## src/rtl/pwm_pkg.sv

```systemverilog
// Shared definitions for the PWM receive path: FSM state encodings and default widths.
package pwm_pkg;

    localparam int DEF_COUNT_WIDTH = 12;

    typedef enum logic [1:0] {
        ST_IDLE = 2'd0,
        ST_HIGH = 2'd1,
        ST_LOW  = 2'd2
    } state_t;

endpackage

```

## src/rtl/sync_edge_detect.sv

```systemverilog
// Synchroniser for an asynchronous line, plus one-cycle rise/fall pulses on the synchronised level.
module sync_edge_detect #(
    parameter int SYNC_STAGES = 2
) (
    input  logic i_clk,
    input  logic i_rst_n,
    input  logic i_d,
    output logic o_s,
    output logic o_rise,
    output logic o_fall
);

    logic [SYNC_STAGES-1:0] sync_q;
    logic                   s_d;

    always_ff @(posedge i_clk or negedge i_rst_n) begin
        if (!i_rst_n) begin
            sync_q <= '0;
            s_d    <= 1'b0;
        end else begin
            sync_q <= {sync_q[SYNC_STAGES-2:0], i_d};
            s_d    <= sync_q[SYNC_STAGES-1];
        end
    end

    assign o_s    = sync_q[SYNC_STAGES-1];
    assign o_rise = o_s & ~s_d;
    assign o_fall = ~o_s & s_d;

endmodule

```

## src/rtl/pwm_capture.sv

```systemverilog
// Measures period and high time of each full cycle on a PWM line, in clock cycles,
// and flags a timeout when the line stops toggling.
module pwm_capture
    import pwm_pkg::*;
#(
    parameter int SYNC_STAGES = 2,
    parameter int COUNT_WIDTH = DEF_COUNT_WIDTH,
    parameter int MAX_COUNT   = 4095
) (
    input  logic                   i_clk,
    input  logic                   i_rst_n,
    input  logic                   i_pwm,
    output logic                   o_level,
    output logic [COUNT_WIDTH-1:0] o_period,
    output logic [COUNT_WIDTH-1:0] o_high,
    output logic                   o_valid,
    output logic                   o_timeout,
    output logic                   o_stuck
);

    localparam logic [COUNT_WIDTH-1:0] MAX_C = COUNT_WIDTH'(MAX_COUNT);

    logic                   s, rise, fall;
    state_t                 state_q, state_d;
    logic [COUNT_WIDTH-1:0] cnt_q, r_high;
    logic                   at_max, ld_high, ld_out, tmo;

    sync_edge_detect #(.SYNC_STAGES(SYNC_STAGES)) u_sync (
        .i_clk  (i_clk),
        .i_rst_n(i_rst_n),
        .i_d    (i_pwm),
        .o_s    (s),
        .o_rise (rise),
        .o_fall (fall)
    );

    assign at_max  = (cnt_q == MAX_C);
    assign o_level = s;

    always_ff @(posedge i_clk or negedge i_rst_n) begin
        if (!i_rst_n) state_q <= ST_IDLE;
        else          state_q <= state_d;
    end

    // An edge always takes priority over the saturation check, so a cycle of
    // exactly MAX_COUNT clocks is still measured.
    always_comb begin
        state_d = state_q;
        ld_high = 1'b0;
        ld_out  = 1'b0;
        tmo     = 1'b0;
        case (state_q)
            ST_IDLE: if (rise) state_d = ST_HIGH;
            ST_HIGH: begin
                if (fall) begin
                    ld_high = 1'b1;
                    state_d = ST_LOW;
                end else if (at_max) begin
                    tmo     = 1'b1;
                    state_d = ST_IDLE;
                end
            end
            ST_LOW: begin
                if (rise) begin
                    ld_out  = 1'b1;
                    state_d = ST_HIGH;
                end else if (at_max) begin
                    tmo     = 1'b1;
                    state_d = ST_IDLE;
                end
            end
            default: state_d = ST_IDLE;
        endcase
    end

    always_ff @(posedge i_clk or negedge i_rst_n) begin
        if (!i_rst_n) begin
            cnt_q     <= '0;
            r_high    <= '0;
            o_period  <= '0;
            o_high    <= '0;
            o_valid   <= 1'b0;
            o_timeout <= 1'b0;
            o_stuck   <= 1'b0;
        end else begin
            o_valid   <= ld_out;
            o_timeout <= tmo;
            if (rise)
                cnt_q <= COUNT_WIDTH'(1);
            else if (tmo)
                cnt_q <= '0;
            else if (state_q != ST_IDLE && !at_max)
                cnt_q <= cnt_q + 1'b1;
            if (ld_high)
                r_high <= cnt_q;
            if (ld_out) begin
                o_period <= cnt_q;
                o_high   <= r_high;
            end
            if (tmo)
                o_stuck <= s;
        end
    end

endmodule
```

## config.mk

```make
export PLATFORM = asap7
export DESIGN_NAME = pwm_capture
export DESIGN_NICKNAME = d
export VERILOG_FILES = /design/src/rtl/pwm_pkg.sv /design/src/rtl/sync_edge_detect.sv /design/src/rtl/pwm_capture.sv
export SDC_FILE = /design/constraint.sdc
export NUM_CORES = 1
export LEC_CHECK = 0
export BUFFER_PORTS_ARGS = -buffer_cell BUFx2_ASAP7_75t_R
export CORE_MARGIN = 1
export CORE_UTILIZATION = 30
export CORNER = BC
export DETAILED_ROUTE_END_ITERATION = 8
export SLEW_MARGIN = 25
export SYNTH_ARGS = -nofsm -noshare
export SYNTH_HDL_FRONTEND = slang
export SYNTH_SLANG_ARGS = --single-unit
```

## constraint.sdc

```tcl
# times in ps, capacitances in fF
create_clock -name i_clk -period 340 [get_ports i_clk]
set_input_delay 17 -clock i_clk [delete_from_list [all_inputs] [get_ports i_clk]]
set_output_delay 17 -clock i_clk [all_outputs]
set_load 2 [all_outputs]
```

## asap7_excerpts/config.mk

```make
# Excerpt of asap7/config.mk
# A value set with ?= is a default, which the design's own settings replace.
export DONT_USE_CELLS          = *x1p*_ASAP7* *xp*_ASAP7*
export DONT_USE_CELLS          += SDF* ICG*
export PLACE_DENSITY ?= 0.60
export MIN_ROUTING_LAYER       ?= M2
export MIN_CLK_ROUTING_LAYER   ?= M4
export MAX_ROUTING_LAYER       ?= M7
```

## asap7_excerpts/tech.lef

```lef
# Excerpt of asap7/lef/asap7_tech_1x_201209.lef
LAYER M1
  TYPE ROUTING ;
  DIRECTION VERTICAL ;
  PITCH 0.036 ;
  WIDTH 0.018 ;
END M1
LAYER M2
  TYPE ROUTING ;
  DIRECTION HORIZONTAL ;
  WIDTH 0.018 ;
  PITCH 0.045 0.036 ;
END M2
LAYER M3
  TYPE ROUTING ;
  DIRECTION VERTICAL ;
  PITCH 0.036 ;
  WIDTH 0.018 ;
END M3
LAYER M4
  TYPE ROUTING ;
  DIRECTION HORIZONTAL ;
  PITCH 0.048 ;
  WIDTH 0.024 ;
END M4
LAYER M5
  TYPE ROUTING ;
  DIRECTION VERTICAL ;
  PITCH 0.048 ;
  WIDTH 0.024 ;
END M5
LAYER M6
  TYPE ROUTING ;
  DIRECTION HORIZONTAL ;
  PITCH 0.064 ;
  WIDTH 0.032 ;
END M6
LAYER M7
  TYPE ROUTING ;
  DIRECTION VERTICAL ;
  PITCH 0.064 ;
  WIDTH 0.032 ;
  TYPE ROUTING ;
  DIRECTION VERTICAL ;
END M7
# Excerpt of asap7/lef/asap7sc7p5t_28_R_1x_220121a.lef
SITE asap7sc7p5t
  CLASS CORE ;
  SIZE 0.054 BY 0.270 ;
END asap7sc7p5t
```

## asap7_excerpts/setRC.tcl

```tcl
# Excerpt of asap7/setRC.tcl
# kohm/um and fF/um, for estimates until the routed wires are extracted.
set_layer_rc -layer M2 -resistance 4.62311E-02 -capacitance 1.84542E-01
set_layer_rc -layer M3 -resistance 3.63251E-02 -capacitance 1.53955E-01
set_layer_rc -layer M4 -resistance 2.03083E-02 -capacitance 1.89434E-01
set_layer_rc -layer M5 -resistance 1.93005E-02 -capacitance 1.71593E-01
set_layer_rc -layer M6 -resistance 1.18619E-02 -capacitance 1.76146E-01
set_layer_rc -layer M7 -resistance 1.25311E-02 -capacitance 1.47030E-01
set_wire_rc -signal -resistance 3.23151E-02 -capacitance 1.73323E-01
set_wire_rc -clock -resistance 5.13971E-02 -capacitance 1.44549E-01
```

## asap7_excerpts/cells.lib

```liberty
/* Excerpt of the cell library that the flow read, with its values unchanged. It holds, for a
   selection of cell families, the type with the most instances after synthesis (run 1). It also
   covers part of the worst setup path after synthesis (run 1). Some of that path's arcs have their
   delay table, with only the index points near the path's slews and loads. Of an arc's conditions,
   only those that set its delay on the path are kept. Further tables are examples, with their first
   few index points only. All files have the units and conditions of the first. Everything else is
   left out. */
/* asap7/lib/NLDM/asap7sc7p5t_AO_RVT_FF_nldm_211120.lib.gz */
library (asap7sc7p5t_AO_RVT_FF_nldm_211120) {
  delay_model : table_lookup;
  capacitive_load_unit (1,ff);
  leakage_power_unit : "1pW";
  time_unit : "1ps";
  voltage_unit : "1V";
  input_threshold_pct_fall : 50;
  input_threshold_pct_rise : 50;
  nom_temperature : 0;
  nom_voltage : 0.77;
  output_threshold_pct_fall : 50;
  output_threshold_pct_rise : 50;
  slew_lower_threshold_pct_fall : 10;
  slew_lower_threshold_pct_rise : 10;
  slew_upper_threshold_pct_fall : 90;
  slew_upper_threshold_pct_rise : 90;
  operating_conditions (PVT_0P77V_0C) {
    process : 1;
    temperature : 0;
    voltage : 0.77;
  }
  lu_table_template (delay_template_7x7_x1) {
    variable_1 : input_net_transition;
    variable_2 : total_output_net_capacitance;
  }
  cell (AO21x2_ASAP7_75t_R) {
    area : 0.10206;
    pin (Y) {
      direction : output;
      function : "(A1 * A2) + (B)";
      max_capacitance : 92.16;
      timing () {
        related_pin : "B";
        timing_sense : positive_unate;
        timing_type : combinational;
        when : "(!A1 * A2)";
        cell_fall (delay_template_7x7_x1) {
          index_1 ("10, 20, 40");
          index_2 ("1.44, 2.88, 5.76");
          values ( \
            "19.3055, 21.7976, 25.9234", \
            "21.5549, 24.0298, 28.1465", \
            "25.3365, 27.9075, 32.0717" \
          );
        }
      }
    }
    pin (A1) {
      direction : input;
      capacitance : 0.619635;
    }
    pin (A2) {
      direction : input;
      capacitance : 0.635558;
    }
    pin (B) {
      direction : input;
      capacitance : 0.635811;
    }
  }
}
/* asap7/lib/NLDM/asap7sc7p5t_INVBUF_RVT_FF_nldm_220122.lib.gz */
library (asap7sc7p5t_INVBUF_RVT_FF_nldm_211120) {
  cell (INVx1_ASAP7_75t_R) {
    area : 0.04374;
    leakage_power () {
      value : 32.6162;
    }
    pin (Y) {
      direction : output;
      function : "!A";
      max_capacitance : 46.08;
    }
    pin (A) {
      direction : input;
      capacitance : 0.683716;
    }
  }
}
/* asap7/lib/NLDM/asap7sc7p5t_OA_RVT_FF_nldm_211120.lib.gz */
library (asap7sc7p5t_OA_RVT_FF_nldm_211120) {
  cell (OA21x2_ASAP7_75t_R) {
    area : 0.10206;
    leakage_power () {
      value : 118.393;
    }
    pin (Y) {
      direction : output;
      function : "(A1 * B) + (A2 * B)";
      max_capacitance : 92.16;
    }
    pin (A1) {
      direction : input;
      capacitance : 0.618357;
    }
    pin (A2) {
      direction : input;
      capacitance : 0.64849;
    }
    pin (B) {
      direction : input;
      capacitance : 0.636321;
    }
  }
}
/* asap7/lib/NLDM/asap7sc7p5t_SIMPLE_RVT_FF_nldm_211120.lib.gz */
library (asap7sc7p5t_SIMPLE_RVT_FF_nldm_250407) {
  lu_table_template (delay_template_7x7) {
    variable_1 : input_net_transition;
    variable_2 : total_output_net_capacitance;
  }
  cell (AND2x2_ASAP7_75t_R) {
    area : 0.08748;
    cell_leakage_power : 91.3895;
    leakage_power () {
      value : 91.3895;
    }
    pin (Y) {
      direction : output;
      function : "(A * B)";
      max_capacitance : 92.16;
    }
    pin (A) {
      direction : input;
      capacitance : 0.565527;
    }
    pin (B) {
      direction : input;
      capacitance : 0.577011;
    }
  }
  cell (NAND2x1_ASAP7_75t_R) {
    area : 0.08748;
    cell_leakage_power : 73.0228;
    leakage_power () {
      value : 73.0228;
    }
    pin (Y) {
      direction : output;
      function : "(!A) + (!B)";
      max_capacitance : 46.08;
    }
    pin (A) {
      direction : input;
      capacitance : 1.07898;
    }
    pin (B) {
      direction : input;
      capacitance : 1.08055;
    }
  }
  cell (OR5x1_ASAP7_75t_R) {
    area : 0.11664;
    pin (Y) {
      direction : output;
      function : "(A) + (B) + (C) + (D) + (E)";
      max_capacitance : 46.08;
      timing () {
        related_pin : "E";
        timing_sense : positive_unate;
        timing_type : combinational;
        cell_fall (delay_template_7x7) {
          index_1 ("5, 10");
          index_2 ("2.88, 5.76, 11.52");
          values ( \
            "39.835, 48.3359, 63.0679", \
            "40.6736, 49.1681, 63.9006" \
          );
        }
      }
    }
    pin (A) {
      direction : input;
      capacitance : 0.56734;
    }
    pin (B) {
      direction : input;
      capacitance : 0.522478;
    }
    pin (C) {
      direction : input;
      capacitance : 0.520474;
    }
    pin (D) {
      direction : input;
      capacitance : 0.52088;
    }
    pin (E) {
      direction : input;
      capacitance : 0.561649;
    }
  }
  cell (XOR2x2_ASAP7_75t_R) {
    area : 0.16038;
    pin (Y) {
      direction : output;
      function : "(A * !B) + (!A * B)";
      max_capacitance : 92.16;
      timing () {
        related_pin : "B";
        timing_sense : non_unate;
        timing_type : combinational;
        cell_rise (delay_template_7x7) {
          index_1 ("10, 20");
          index_2 ("1.44, 2.88, 5.76");
          values ( \
            "25.3921, 28.0178, 32.4869", \
            "28.3523, 30.9757, 35.4471" \
          );
        }
      }
    }
    pin (A) {
      direction : input;
      capacitance : 0.995826;
    }
    pin (B) {
      direction : input;
      capacitance : 1.08174;
    }
  }
}
/* asap7/lib/NLDM/asap7sc7p5t_SEQ_RVT_FF_nldm_220123.lib */
library (asap7sc7p5t_SEQ_RVT_FF_nldm_220123) {
  lu_table_template (delay_template_7x7) {
    variable_1 : input_net_transition;
    variable_2 : total_output_net_capacitance;
  }
  power_lut_template (passive_power_template_7x1) {
    variable_1 : input_transition_time;
  }
  cell (DFFASRHQNx1_ASAP7_75t_R) {
    area : 0.37908;
    leakage_power () {
      value : 190.671;
    }
    pin (QN) {
      direction : output;
      function : "IQN";
      max_capacitance : 46.08;
      timing () {
        related_pin : "CLK";
        timing_sense : non_unate;
        timing_type : rising_edge;
        cell_fall (delay_template_7x7) {
          index_1 ("5, 10");
          index_2 ("0.72, 1.44");
          values ( \
            "36.5224, 40.4407", \
            "38.0546, 41.9779" \
          );
        }
      }
    }
    pin (CLK) {
      direction : input;
      capacitance : 0.503152;
      internal_power () {
        when : "(!D * !RESETN * !SETN * !QN)";
        rise_power (passive_power_template_7x1) {
          index_1 ("5, 10");
          values ( \
            "0.3345, 0.32966" \
          );
        }
      }
    }
    pin (D) {
      direction : input;
      capacitance : 0.623429;
    }
    pin (RESETN) {
      direction : input;
      capacitance : 0.802909;
    }
    pin (SETN) {
      direction : input;
      capacitance : 1.16446;
    }
    ff (IQN,IQNN) {
      clear : "!SETN";
      clocked_on : "CLK";
      next_state : "!D";
      preset : "!RESETN";
    }
  }
}
```

======== The excerpt's cells in the synthesized netlist (run 1) ========
instances and area
  cell type         number  total area (um2)
  DFFASRHQNx1       56      21.228
  INVx1             38      1.662
  NAND2x1           33      2.887
  OA21x2            28      2.858
  AND2x2            13      1.137
  XOR2x2            4       0.642
  AO21x2            2       0.204
  OR5x1             1       0.117
  other types (21)  63      6.648
  total             238     37.383

======== Slew, load and delay along the worst setup path after synthesis (run 1) ========
OpenSTA, ideal clock, no wires.
launch
  path type ............................... reg-to-reg
  launch clock arrival .................... 0.0 ps
arcs
  cell type    timing arc  edge in and out  input slew (ps)  fanout  output load (fF)  cell delay (ps)
  DFFASRHQNx1  CLK->QN     rise->fall       0.0              1       1.33              38.3
  BUFx6f       A->Y        fall->fall       18.3             7       6.21              17.8
  OR5x1        E->Y        fall->fall       9.0              5       2.98              40.8
  OR4x2        B->Y        fall->fall       23.4             5       3.63              38.3
  AO21x2       B->Y        fall->fall       17.9             3       2.55              23.0
  BUFx6f       A->Y        fall->fall       10.9             10      6.94              15.8
  AO21x1       A1->Y       fall->fall       9.3              2       1.68              18.4
  XOR2x2       B->Y        fall->rise       12.2             1       1.09              25.4
  AND2x4       B->Y        rise->rise       8.3              1       0.62              13.1
end of the path
  arrival ................................. 230.9 ps
  data required time ...................... 325.4 ps
  path slack .............................. 94.6 ps

==> run summary, run 1 <==
Run status
* finished clean — run status

Clock tree
* 5 — number of CTS-inserted buffers
* 0 — post-cts repair resize count
* 3 — count of hold-fix buffers inserted at cts
* 2 — maximum root-to-sink buffer count
* built — CTS tree
* BUFx4_ASAP7_75t_R — root buf cell
* 56 — clk sinks
* 45 ps — clock latency on the worst-skew pair
* 0 — count of buffers added by post-CTS timing repair for setup
* 23 ps — clock slew at reported path FFs
* 2 — level count of the clock H-tree

STA
* 0 — hold violation total from the final report
* 0 ps — total negative slack
* 41.31% — max_slew headroom
* 269.7 ps — time the final worst path needs with I/O delays and setup
* false — RSZ-0062 raised after global routing
* 79.33% — share of the clock period used by the worst path
* 187.8 ps — pin slew with the least headroom to its limit
* 3.524 ps — Setup Skew
* 0 — count of final setup violators
* 3708 MHz — maximum operating frequency
* 70.28 ps — worst setup slack after layout
* 0 — Final Max Tran Viols

GRT
* 990 µm — first-pass GRT wire length
* 4.406% — Total Routing Usage GR
* 2085 — via count of the first global-routing pass
* 57 — maximum number of pins on one net before global-route repair
* 0 — total gr overflow

Final layout
* 325 — number of nets in the layout
* 18.84% — Area growth syn-to-layout
* 0 — number of antenna repair diodes
* 31.89% — share of final-layout standard cells stronger than drive strength 1
* 405 — Post-Layout Cell Count
* 44.43 µm² — Final Instance Area

Yosys
* 56.79% — share of synthesized area occupied by flip-flops and latches
* 100.0% — share of synthesized registers carrying an async set or reset
* DFFASRHQNx1_ASAP7_75t_R — most common cell in the netlist
* 238 — cells after synthesis
* 56 — register bit count reported by yosys
* 1 — number of warnings printed during yosys synthesis
* DFFASRHQNx1_ASAP7_75t_R, INVx1_ASAP7_75t_R, NAND2x1_ASAP7_75t_R — commonest cells in the netlist
* 0.1571 µm² — average size of a mapped cell
* DFFASRHQNx1_ASAP7_75t_R — leading area contributor after synthesis
* DFFASRHQNx1_ASAP7_75t_R — Top FF cell, synth
* 56.79% — Yosys top cell area share
* 37.38 µm² — post-synthesis cell area
* 29 — post-synthesis cell type count
* DFFASRHQNx1_ASAP7_75t_R, NAND2x1_ASAP7_75t_R, OA21x2_ASAP7_75t_R — most area-consuming cells after synthesis

Critical path
* register — Worst Setup Start Kind
* 372 ps — Critical Path RT
* 4 — buffers and inverters on the worst path
* buffers and inverters — CP delay by family, top
* register — type of destination of the critical path
* 43 — worst-path maximum fanout
* INVx1 > NAND2x1 > BUFx3 > OR3x1 > INVx1 > BUFx3 > OA21x2 — crit path cell chain
* 50 ps — CP peak stage delay
* DFFASRHQNx1_ASAP7_75t_R — Critical-path top delay cell
* 302 ps — data arrival time of the critical path
* 70 ps — R2R Setup Slk
* reg -> reg — class of the most critical setup path

Floorplan
* 173.2 µm² — overall die area
* 123.1 µm² — Std-Cell Core Area
* 13.16 µm — chip height
* 41 — count of standard-cell rows
* 13.16 µm — Die W
* 30.36% — effective utilization at floorplan
* 31 — top-level I/O count

Detailed routing
* 594 µm — total wirelength of the detailed-routed design
* 0 — post-route antenna net violation count
* 3 — Pre-Repair DR Iteration Count
* 2204 — routed via count
* 50 — drt initial violations
* 0 — remaining design rule violation count
* 1.467 µm — routed wirelength normalized by instance count
* 5.442 — average via count per standard cell

Placement
* 43.43 µm² — Post-Place Cell Area
* 412.1 µm — placed wire-length estimate after detailed placement
* 394 — Post-Place Cells
* 0.5259 — final RePlAce weighted congestion
* 81.77 ps — setup slack after placement
* 30 — IO buf count

Power
* 0.0005868 W — total internal power
* 33.64% — net switching fraction of the power
* 5.934 mV — IR Drop Worst-Case VDD
* 14.2% — power share of the clock group
* 46.9% — part of the total power dissipated in sequential elements
* 0.0002975 W — total net switching power
* 19.35 nW — Lkg Pwr
* 38.9% — combinational fraction of design power
* 19910 nW/µm² — total power per unit cell area

Run
* 0 — number of maximum-capacitance constraint violations

Min path
* in -> reg — type of the tightest min-delay check

placed cells by master (no fill, tap or decap):
cell type / instances
DFFASRHQNx1_ASAP7_75t_R: 56
TIEHIx1_ASAP7_75t_R: 56
INVx1_ASAP7_75t_R: 38
BUFx2_ASAP7_75t_R: 34
NAND2x1_ASAP7_75t_R: 33
OA21x2_ASAP7_75t_R: 28
AND2x2_ASAP7_75t_R: 13
AO21x1_ASAP7_75t_R: 9
AOI21x1_ASAP7_75t_R: 9
OR3x1_ASAP7_75t_R: 5
AND3x1_ASAP7_75t_R: 5
BUFx4_ASAP7_75t_R: 5
XOR2x2_ASAP7_75t_R: 4
OAI21x1_ASAP7_75t_R: 3
AND2x4_ASAP7_75t_R: 3
AO211x2_ASAP7_75t_R: 2
AO21x2_ASAP7_75t_R: 2
OR4x1_ASAP7_75t_R: 2
OR2x2_ASAP7_75t_R: 2
AND3x2_ASAP7_75t_R: 2
BUFx3_ASAP7_75t_R: 2
OR5x1_ASAP7_75t_R: 1
OR4x2_ASAP7_75t_R: 1
AOI211x1_ASAP7_75t_R: 1
XNOR2x2_ASAP7_75t_R: 1
AO22x1_ASAP7_75t_R: 1
AO32x1_ASAP7_75t_R: 1
OR3x4_ASAP7_75t_R: 1
OA211x2_ASAP7_75t_R: 1
INVx4_ASAP7_75t_R: 1
INVx5_ASAP7_75t_R: 1
per-layer routing:
layer,vias to the layer above,global-route usage [%],wire [µm]
M1,859,-,-
M6,0,0,0
M7,-,0,0
M2,1257,9.962,246
M4,23,1.454,29
M3,65,8.948,306
M5,0,1.201,11
through the flow:
| stage | util [%] | power (W) | hold WS, ps |
|---|---|---|---|
| floorplan | - | 0.0006884 | 0.09650 |
| global placement | 35.27 | 0.0007676 | 18.10 |
| detailed placement | 35.27 | 0.0007702 | 18.12 |
| CTS | 36.08 | 0.0008946 | 2.319 |
| global route | 36.08 | 0.0009209 | 1.905 |
| finish | 36.08 | 0.0008843 | 3.496 |
power groups by stage:
stage                     sequential, W  clock, W  combinational [W]
after global routing           0.000421  0.000136           0.000364
after CTS                      0.000415  0.000130           0.000350
after floorplan                0.000409         0           0.000279
after detailed placement       0.000423         0           0.000347
after global placement         0.000422         0           0.000345
final                          0.000415  0.000126           0.000344
layout make-up:
class / instances / area (µm²)
clock buffer: 6 / 0.5832
clock inverter: 2 / 0.1895
fill: 626 / 78.72
inverter: 38 / 1.662
multi-input combinational: 130 / 13.34
sequential: 56 / 21.23
tap: 82 / 2.391
tie: 56 / 2.449
timing repair buffer: 35 / 2.581
worst paths after layout:
path	depth (start not counted)	startpoint	to
worst min-delay path	4	i_pwm	u_sync.sync_q[0]
max in group asynchronous	1	i_rst_n	r_high[1]
min in group asynchronous	1	i_rst_n	o_period[11]
worst max-delay path	7	u_sync.sync_q[1]	o_period[5]
worst max register to register	7	u_sync.sync_q[1]	o_period[5]
worst min register to register	1	u_sync.sync_q[0]	u_sync.sync_q[1]
sequential cells by signal (all words and copies together) (netlist names):
name	count
u_sync.s_d	1
o_period	12
u_sync.sync_q	2
cnt_q	12
r_high	12
o_stuck	1
o_timeout	1
o_high	12
o_valid	1
state_q	2
worst register-to-register path, stage by stage (launching register included):
cell                     delay (ps)
DFFASRHQNx1_ASAP7_75t_R          50
INVx1_ASAP7_75t_R                27
NAND2x1_ASAP7_75t_R              10
BUFx3_ASAP7_75t_R                23
OR3x1_ASAP7_75t_R                43
INVx1_ASAP7_75t_R                12
BUFx3_ASAP7_75t_R                36
OA21x2_ASAP7_75t_R               56
logic make-up (layout without fill, tap and decap cells):
kind of cell | count (synthesis) | in the layout | share of synthesized area [%]
other | 1 | 56 | 0.1170
buffers and inverters | 51 | 81 | 7.410
DFF | 56 | 56 | 56.79
AOI/OAI and AO/OA | 57 | 57 | 16.73
xor gates and xnor gates | 5 | 5 | 2.145
and+or+nand+nor | 68 | 68 | 16.81
No activity file was read; power rests on OpenSTA's default activity.
==> run 2: changes to the inputs <==
==> constraint.sdc (replaced) <==
# times in ps, capacitances in fF
create_clock -name i_clk -period 277 [get_ports i_clk]
set_input_delay 13.85 -clock i_clk [delete_from_list [all_inputs] [get_ports i_clk]]
set_output_delay 13.85 -clock i_clk [all_outputs]
set_load 2 [all_outputs]
==> run 2 against run 1 <==
- final cell count grew 1.7%
- critical path type unchanged
- core utilization is 0.54 points higher
- fmax is 8.1% higher
- sequential cell count is the same
==> run summary, run 2 (synthesis gave the netlist of run 1 again) <==
Run status
* finished clean — run status, unchanged

STA
* 0 — hold violation total from the final report, unchanged
* 0 — count of final setup violators, unchanged
* false — RSZ-0062 raised after global routing, unchanged
* 0 — Final Max Tran Viols, unchanged
* 41.14% — max_slew headroom, was 41.31%
* 3.385 ps — Setup Skew, was 3.524 ps
* 90.10% — share of the clock period used by the worst path, was 79.33%
* 0 ps — total negative slack, unchanged
* 188.3 ps — pin slew with the least headroom to its limit, was 187.8 ps
* 0.5364 ps — Hold WS, was 3.496 ps
* 4007 MHz — maximum operating frequency, was 3708 MHz
* 249.6 ps — time the final worst path needs with I/O delays and setup, was 269.7 ps

Clock tree
* 2 — level count of the clock H-tree, unchanged
* 5 — number of CTS-inserted buffers, unchanged
* built — CTS tree, unchanged
* 2 — maximum root-to-sink buffer count, unchanged
* 45 ps — clock latency on the worst-skew pair, about the same
* 23 ps — clock slew at reported path FFs, about the same
* 56 — clk sinks, unchanged
* 0 — count of buffers added by post-CTS timing repair for setup, unchanged
* BUFx4_ASAP7_75t_R — root buf cell, unchanged

Critical path
* DFFASRHQNx1_ASAP7_75t_R — Critical-path top delay cell, unchanged
* 53 ps — CP peak stage delay, was 50 ps
* OR5x1 > OR4x2 > AO21x2 > AO21x1 > XOR2x2 > AND2x2 — crit path cell chain, was INVx1 > NAND2x1 > BUFx3 > OR3x1 > INVx1 > BUFx3 > OA21x2
* 309 ps — Critical Path RT, was 372 ps
* reg -> reg — class of the most critical setup path, unchanged
* 27 ps — R2R Setup Slk, was 70 ps
* register — type of destination of the critical path, unchanged
* register — Worst Setup Start Kind, unchanged
* 282 ps — data arrival time of the critical path, was 302 ps
* 6 — number of cells on the worst reg-to-reg path, was 7
* 12 — worst-path maximum fanout, was 43
* cnt_q[2] — RR Startpoint, was u_sync.sync_q[1]
* cnt_q[9] — worst r2r dst, was o_period[5]

Final layout
* 0 — number of antenna repair diodes, unchanged
* 33.33% — share of final-layout standard cells stronger than drive strength 1, was 31.89%
* 629 — fillcell total, was 626
* 332 — number of nets in the layout, was 325
* DFFASRHQNx1_ASAP7_75t_R, TIEHIx1_ASAP7_75t_R, INVx1_ASAP7_75t_R — commonest non-fill, non-tap cells in the layout, unchanged
* 20.63% — Area growth syn-to-layout, was 18.84%

Power
* 8.691 mV — IR Drop Worst-Case VDD, was 5.934 mV
* 20.38 nW — Lkg Pwr, was 19.35 nW
* 24280 nW/µm² — total power per unit cell area, was 19910 nW/µm²

Detailed routing
* 0 — post-route antenna net violation count, unchanged
* 2253 — routed via count, was 2204
* 0 — remaining design rule violation count, unchanged
* 76 — drt initial violations, was 50
* 5.468 — average via count per standard cell, was 5.442
* 2 — Pre-Repair DR Iteration Count, was 3
* 602 µm — total wirelength of the detailed-routed design, was 594 µm
* 1.461 µm — routed wirelength normalized by instance count, was 1.467 µm

GRT
* 2104 — via count of the first global-routing pass, was 2085
* 57 — maximum number of pins on one net before global-route repair, unchanged
* 4.398% — Total Routing Usage GR, was 4.406%
* 0 — total gr overflow, unchanged
* 1003 µm — first-pass GRT wire length, was 990 µm

Run
* 0 — number of maximum-capacitance constraint violations, unchanged

Floorplan
* 30.36% — effective utilization at floorplan, unchanged
* 31 — top-level I/O count, unchanged
* 13.16 µm — Die W, unchanged
* 13.16 µm — chip height, unchanged
* 41 — count of standard-cell rows, unchanged
* 123.1 µm² — Std-Cell Core Area, unchanged
* 173.2 µm² — overall die area, unchanged

Placement
* 0.5265 — final RePlAce weighted congestion, was 0.5259
* 431.7 µm — placed wire-length estimate after detailed placement, was 412.1 µm
* 30 — IO buf count, unchanged

Min path
* in -> async — type of the tightest min-delay check, was in -> reg

==> run 2: how the worst max path moves through the flow <==
stage | end | depth (start not counted) | from | slack (ps)
4_1_cts | cnt_q[9] | 6 | cnt_q[2] | 28
5_1_grt | cnt_q[9] | 6 | cnt_q[2] | 21
2_1_floorplan | cnt_q[11] | 8 | cnt_q[0] | 32
3_5_place_dp | cnt_q[9] | 6 | cnt_q[2] | 32
6_report | cnt_q[9] | 6 | cnt_q[2] | 27
3_3_place_gp | cnt_q[9] | 6 | cnt_q[2] | 36
==> run 2: final cells by class <==
cell class,count,area (µm²),share of cell area [%]
clock buffers,6,0.5832,1.293
inverters,38,1.662,3.686
tie cells,56,2.449,5.432
clock inverters,2,0.1895,0.4203
flip-flops and latches,56,21.23,47.07
repair buffers,42,3.251,7.210
well taps,82,2.391,5.302
multi-input cells,130,13.34,29.58
==> run 2: worst max-delay path: cells and delay by family (launching register included) <==
kind / cells / cell delay (ps)
AND/OR/NAND/NOR: 3 / 99
AO/OA/AOI/OAI: 2 / 58
flip-flops: 1 / 53
XOR/XNOR: 1 / 26
==> run 2: per-layer routing <==
metal  part of all wire [%]  GRT usage, %  routed length (µm)
M3                       51         8.931                 305
M5                      1.2        0.8479                   7
M2                       42         10.21                 250
M7                        0             0                   0
M6                        0             0                   0
M4                      6.3         1.499                  38
==> run 2: power breakdown <==
| part | leakage, nW | switching, W | internal (W) |
|---|---|---|---|
| sequential | 6.37 | 0.0000591 | 0.000440 |
| combinational | 13.4 | 0.000208 | 0.000233 |
| clock | 0.571 | 0.000101 | 0.0000539 |
==> run 2: through the flow <==
stage          utilization (%)  worst slack (ps)  cell area [µm²]  std cells  total power, W
5_1_grt                  36.62             21.17            45.10        412        0.001138
2_1_floorplan                -             31.56            39.79        293       0.0008450
4_1_cts                  36.62             27.62            45.10        412        0.001106
3_5_place_dp             35.82             31.60            44.10        401       0.0009553
3_3_place_gp             35.82             35.73            44.10        401       0.0009512
6_report                 36.62             27.41            45.10        412        0.001095
==> run 2: repair_timing <==
item	4_1_cts	5_1_grt
gates resized for setup	0	0
hold buffers	3	0
hold endpoints to repair	1	0
==> run 3: changes to the inputs <==
--- a/config.mk
+++ b/config.mk
@@ -5,11 +5,11 @@
 export SDC_FILE = /design/constraint.sdc
 export NUM_CORES = 1
 export LEC_CHECK = 0
-export BUFFER_PORTS_ARGS = -buffer_cell BUFx2_ASAP7_75t_R
 export CORE_MARGIN = 1
-export CORE_UTILIZATION = 30
+export CORE_UTILIZATION = 36
 export CORNER = BC
 export DETAILED_ROUTE_END_ITERATION = 8
+export DONT_BUFFER_PORTS = 1
 export SLEW_MARGIN = 25
 export SYNTH_ARGS = -nofsm -noshare
 export SYNTH_HDL_FRONTEND = slang
==> run 3 against run 2 <==
- the run now ends with hold timing unresolved
- non-clock buffer count shrank 27
- worst hold slack got worse by 5.8 ps
- sequential power is essentially flat
- die area fell by 14%
- cell area is 5.0% lower
- clock skew increased by 1.1 ps
- core utilization increased by 5.6 points
- largest cell class unchanged
==> run summary, run 3 (synthesis gave the netlist of run 1 again) <==
Floorplan
* 12.19 µm — chip height, was 13.16 µm
* 36.86% — effective utilization at floorplan, was 30.36%
* 31 — top-level I/O count, unchanged
* 101.4 µm² — Std-Cell Core Area, was 123.1 µm²
* 37 — count of standard-cell rows, was 41
* 12.19 µm — Die W, was 13.16 µm
* 148.6 µm² — overall die area, was 173.2 µm²

Clock tree
* 56 — clk sinks, unchanged
* 2 — level count of the clock H-tree, unchanged
* 2 — maximum root-to-sink buffer count, unchanged
* 43 ps — clock latency on the worst-skew pair, was 45 ps
* built — CTS tree, unchanged
* 0 — count of buffers added by post-CTS timing repair for setup, unchanged
* 5 — number of CTS-inserted buffers, unchanged
* 37 ps — clock slew at reported path FFs, was 23 ps
* BUFx2_ASAP7_75t_R — root buf cell, was BUFx4_ASAP7_75t_R

STA
* 252.2 ps — time the final worst path needs with I/O delays and setup, was 249.6 ps
* 0 ps — total negative slack, unchanged
* 5 — hold violation total from the final report, was 0
* false — RSZ-0062 raised after global routing, unchanged
* 40.80% — max_slew headroom, was 41.14%
* 91.04% — share of the clock period used by the worst path, was 90.10%
* 4.482 ps — Setup Skew, was 3.385 ps
* 0 — Final Max Tran Viols, unchanged
* 189.4 ps — pin slew with the least headroom to its limit, was 188.3 ps
* 3965 MHz — maximum operating frequency, was 4007 MHz
* 0 — count of final setup violators, unchanged
* -5.262 ps — Hold WS, was 0.5364 ps

Critical path
* OR5x1 > OR4x2 > AO21x2 > AO21x1 > XOR2x2 > AND2x2 — crit path cell chain, unchanged
* reg -> reg — class of the most critical setup path, unchanged
* DFFASRHQNx1_ASAP7_75t_R — Critical-path top delay cell, unchanged
* 283 ps — data arrival time of the critical path, was 282 ps
* cnt_q[9] — worst r2r dst, unchanged
* 55 ps — CP peak stage delay, was 53 ps
* 308 ps — Critical Path RT, was 309 ps
* cnt_q[2] — RR Startpoint, unchanged
* register — type of destination of the critical path, unchanged
* 12 — worst-path maximum fanout, unchanged
* register — Worst Setup Start Kind, unchanged
* 25 ps — R2R Setup Slk, was 27 ps
* 6 — number of cells on the worst reg-to-reg path, unchanged

Run
* 0 — number of maximum-capacitance constraint violations, unchanged

Final layout
* 13.34 µm² — area taken by multi-input logic gates, unchanged
* DFFASRHQNx1_ASAP7_75t_R, TIEHIx1_ASAP7_75t_R, INVx1_ASAP7_75t_R — commonest non-fill, non-tap cells in the layout, unchanged
* 14.59% — Area growth syn-to-layout, was 20.63%
* 42.24% — Final Util, was 36.62%
* 305 — number of nets in the layout, was 332
* 542 — fillcell total, was 629
* 27.39% — share of final-layout standard cells stronger than drive strength 1, was 33.33%
* 0 — number of antenna repair diodes, unchanged
* 21.23 µm² — Register Area, unchanged

Detailed routing
* 286 µm — M3 wire len, was 305 µm
* 1.546 µm — routed wirelength normalized by instance count, was 1.461 µm
* 239 µm — wl on M2, was 250 µm
* 3 — Pre-Repair DR Iteration Count, was 2
* 2125 — routed via count, was 2253
* 583 µm — total wirelength of the detailed-routed design, was 602 µm
* 47 — drt initial violations, was 76
* 0 — post-route antenna net violation count, unchanged
* 45 µm — M4 routed WL, was 38 µm
* 5.637 — average via count per standard cell, was 5.468
* 0 — remaining design rule violation count, unchanged

Run status
* finished, violations left — run status, was finished clean
* hold timing — failing checks

GRT
* 4.899% — Total Routing Usage GR, was 4.398%
* 1866 — via count of the first global-routing pass, was 2104
* 57 — maximum number of pins on one net before global-route repair, unchanged
* 942 µm — first-pass GRT wire length, was 1003 µm
* 0 — total gr overflow, unchanged

Power
* 19.07 nW — Lkg Pwr, was 20.38 nW
* 23640 nW/µm² — total power per unit cell area, was 24280 nW/µm²
* 0.001013 W — Total Power Consumption, was 0.001095 W
* 6.862 mV — IR Drop Worst-Case VDD, was 8.691 mV

Min path
* in -> async — type of the tightest min-delay check, unchanged

Placement
* 0 — IO buf count, was 30
* 410.4 µm — placed wire-length estimate after detailed placement, was 431.7 µm
* 0.4974 — final RePlAce weighted congestion, was 0.5265

==> run 3: cell types whose count changed in the layout (fill, tap and decap cells not counted), sizes merged <==
cell,before,now
BUF,48,21
==> run 3: cell type report <==
class / instances / area share [%]
Clock inverter: 2 / 0.4084
Inverter: 38 / 3.880
Tie cell: 56 / 5.718
Multi-Input combinational cell: 130 / 31.14
Sequential cell: 56 / 49.56
Clock buffer: 6 / 1.259
Tap cell: 74 / 5.037
Timing Repair Buffer: 15 / 2.995
==> run 3: worst max-delay path: cells and delay by family (launching register included) <==
family           cells  cell delay (ps)
flip-flops           1               55
AO/OA/AOI/OAI        2               57
AND/OR/NAND/NOR      3               99
XOR/XNOR             1               26
==> run 3: layer usage <==
layer / vias up / part of all wire [%] / GRT usage (%)
M6: 0 / 0 / 0
M2: 1209 / 41 / 11.55
M3: 78 / 49 / 9.697
M5: 0 / 1.9 / 0.9950
M4: 19 / 7.7 / 1.764
M7: - / 0 / 0
M1: 819 / - / -
==> run 3: through the flow <==
stage	hold slack [ps]	worst slack, ps	std cells	area [µm²]
3_3_place_gp	-1.715	36.14	363	41.68
2_1_floorplan	-3.054	31.56	293	39.79
4_1_cts	5.201	27.01	377	42.84
3_5_place_dp	-1.848	32.95	363	41.68
6_report	-5.262	24.81	377	42.84
5_1_grt	2.006	21.03	377	42.84
==> run 3: worst max-delay path by stage <==
stage,start,end,slack [ps],depth (start not counted)
after floorplan,cnt_q[0],cnt_q[11],32,8
after global placement,cnt_q[2],cnt_q[9],36,6
after detailed placement,cnt_q[2],cnt_q[9],33,6
after CTS,cnt_q[2],cnt_q[9],27,6
after global routing,cnt_q[2],cnt_q[9],21,6
final,cnt_q[2],cnt_q[9],25,6
==> run 3: what timing repair did <==
| action | in CTS | in global routing |
|---|---|---|
| hold endpoints to repair | 57 | 0 |
| gates resized for setup | 0 | 0 |
| hold buffers | 6 | 0 |
==> run 3: power by group <==
group / internal, W / leakage, nW / switching [W]
clock network: 0.0000469 / 0.500 / 0.0000973
registers: 0.000440 / 6.37 / 0.0000585
logic: 0.000178 / 12.2 / 0.000192
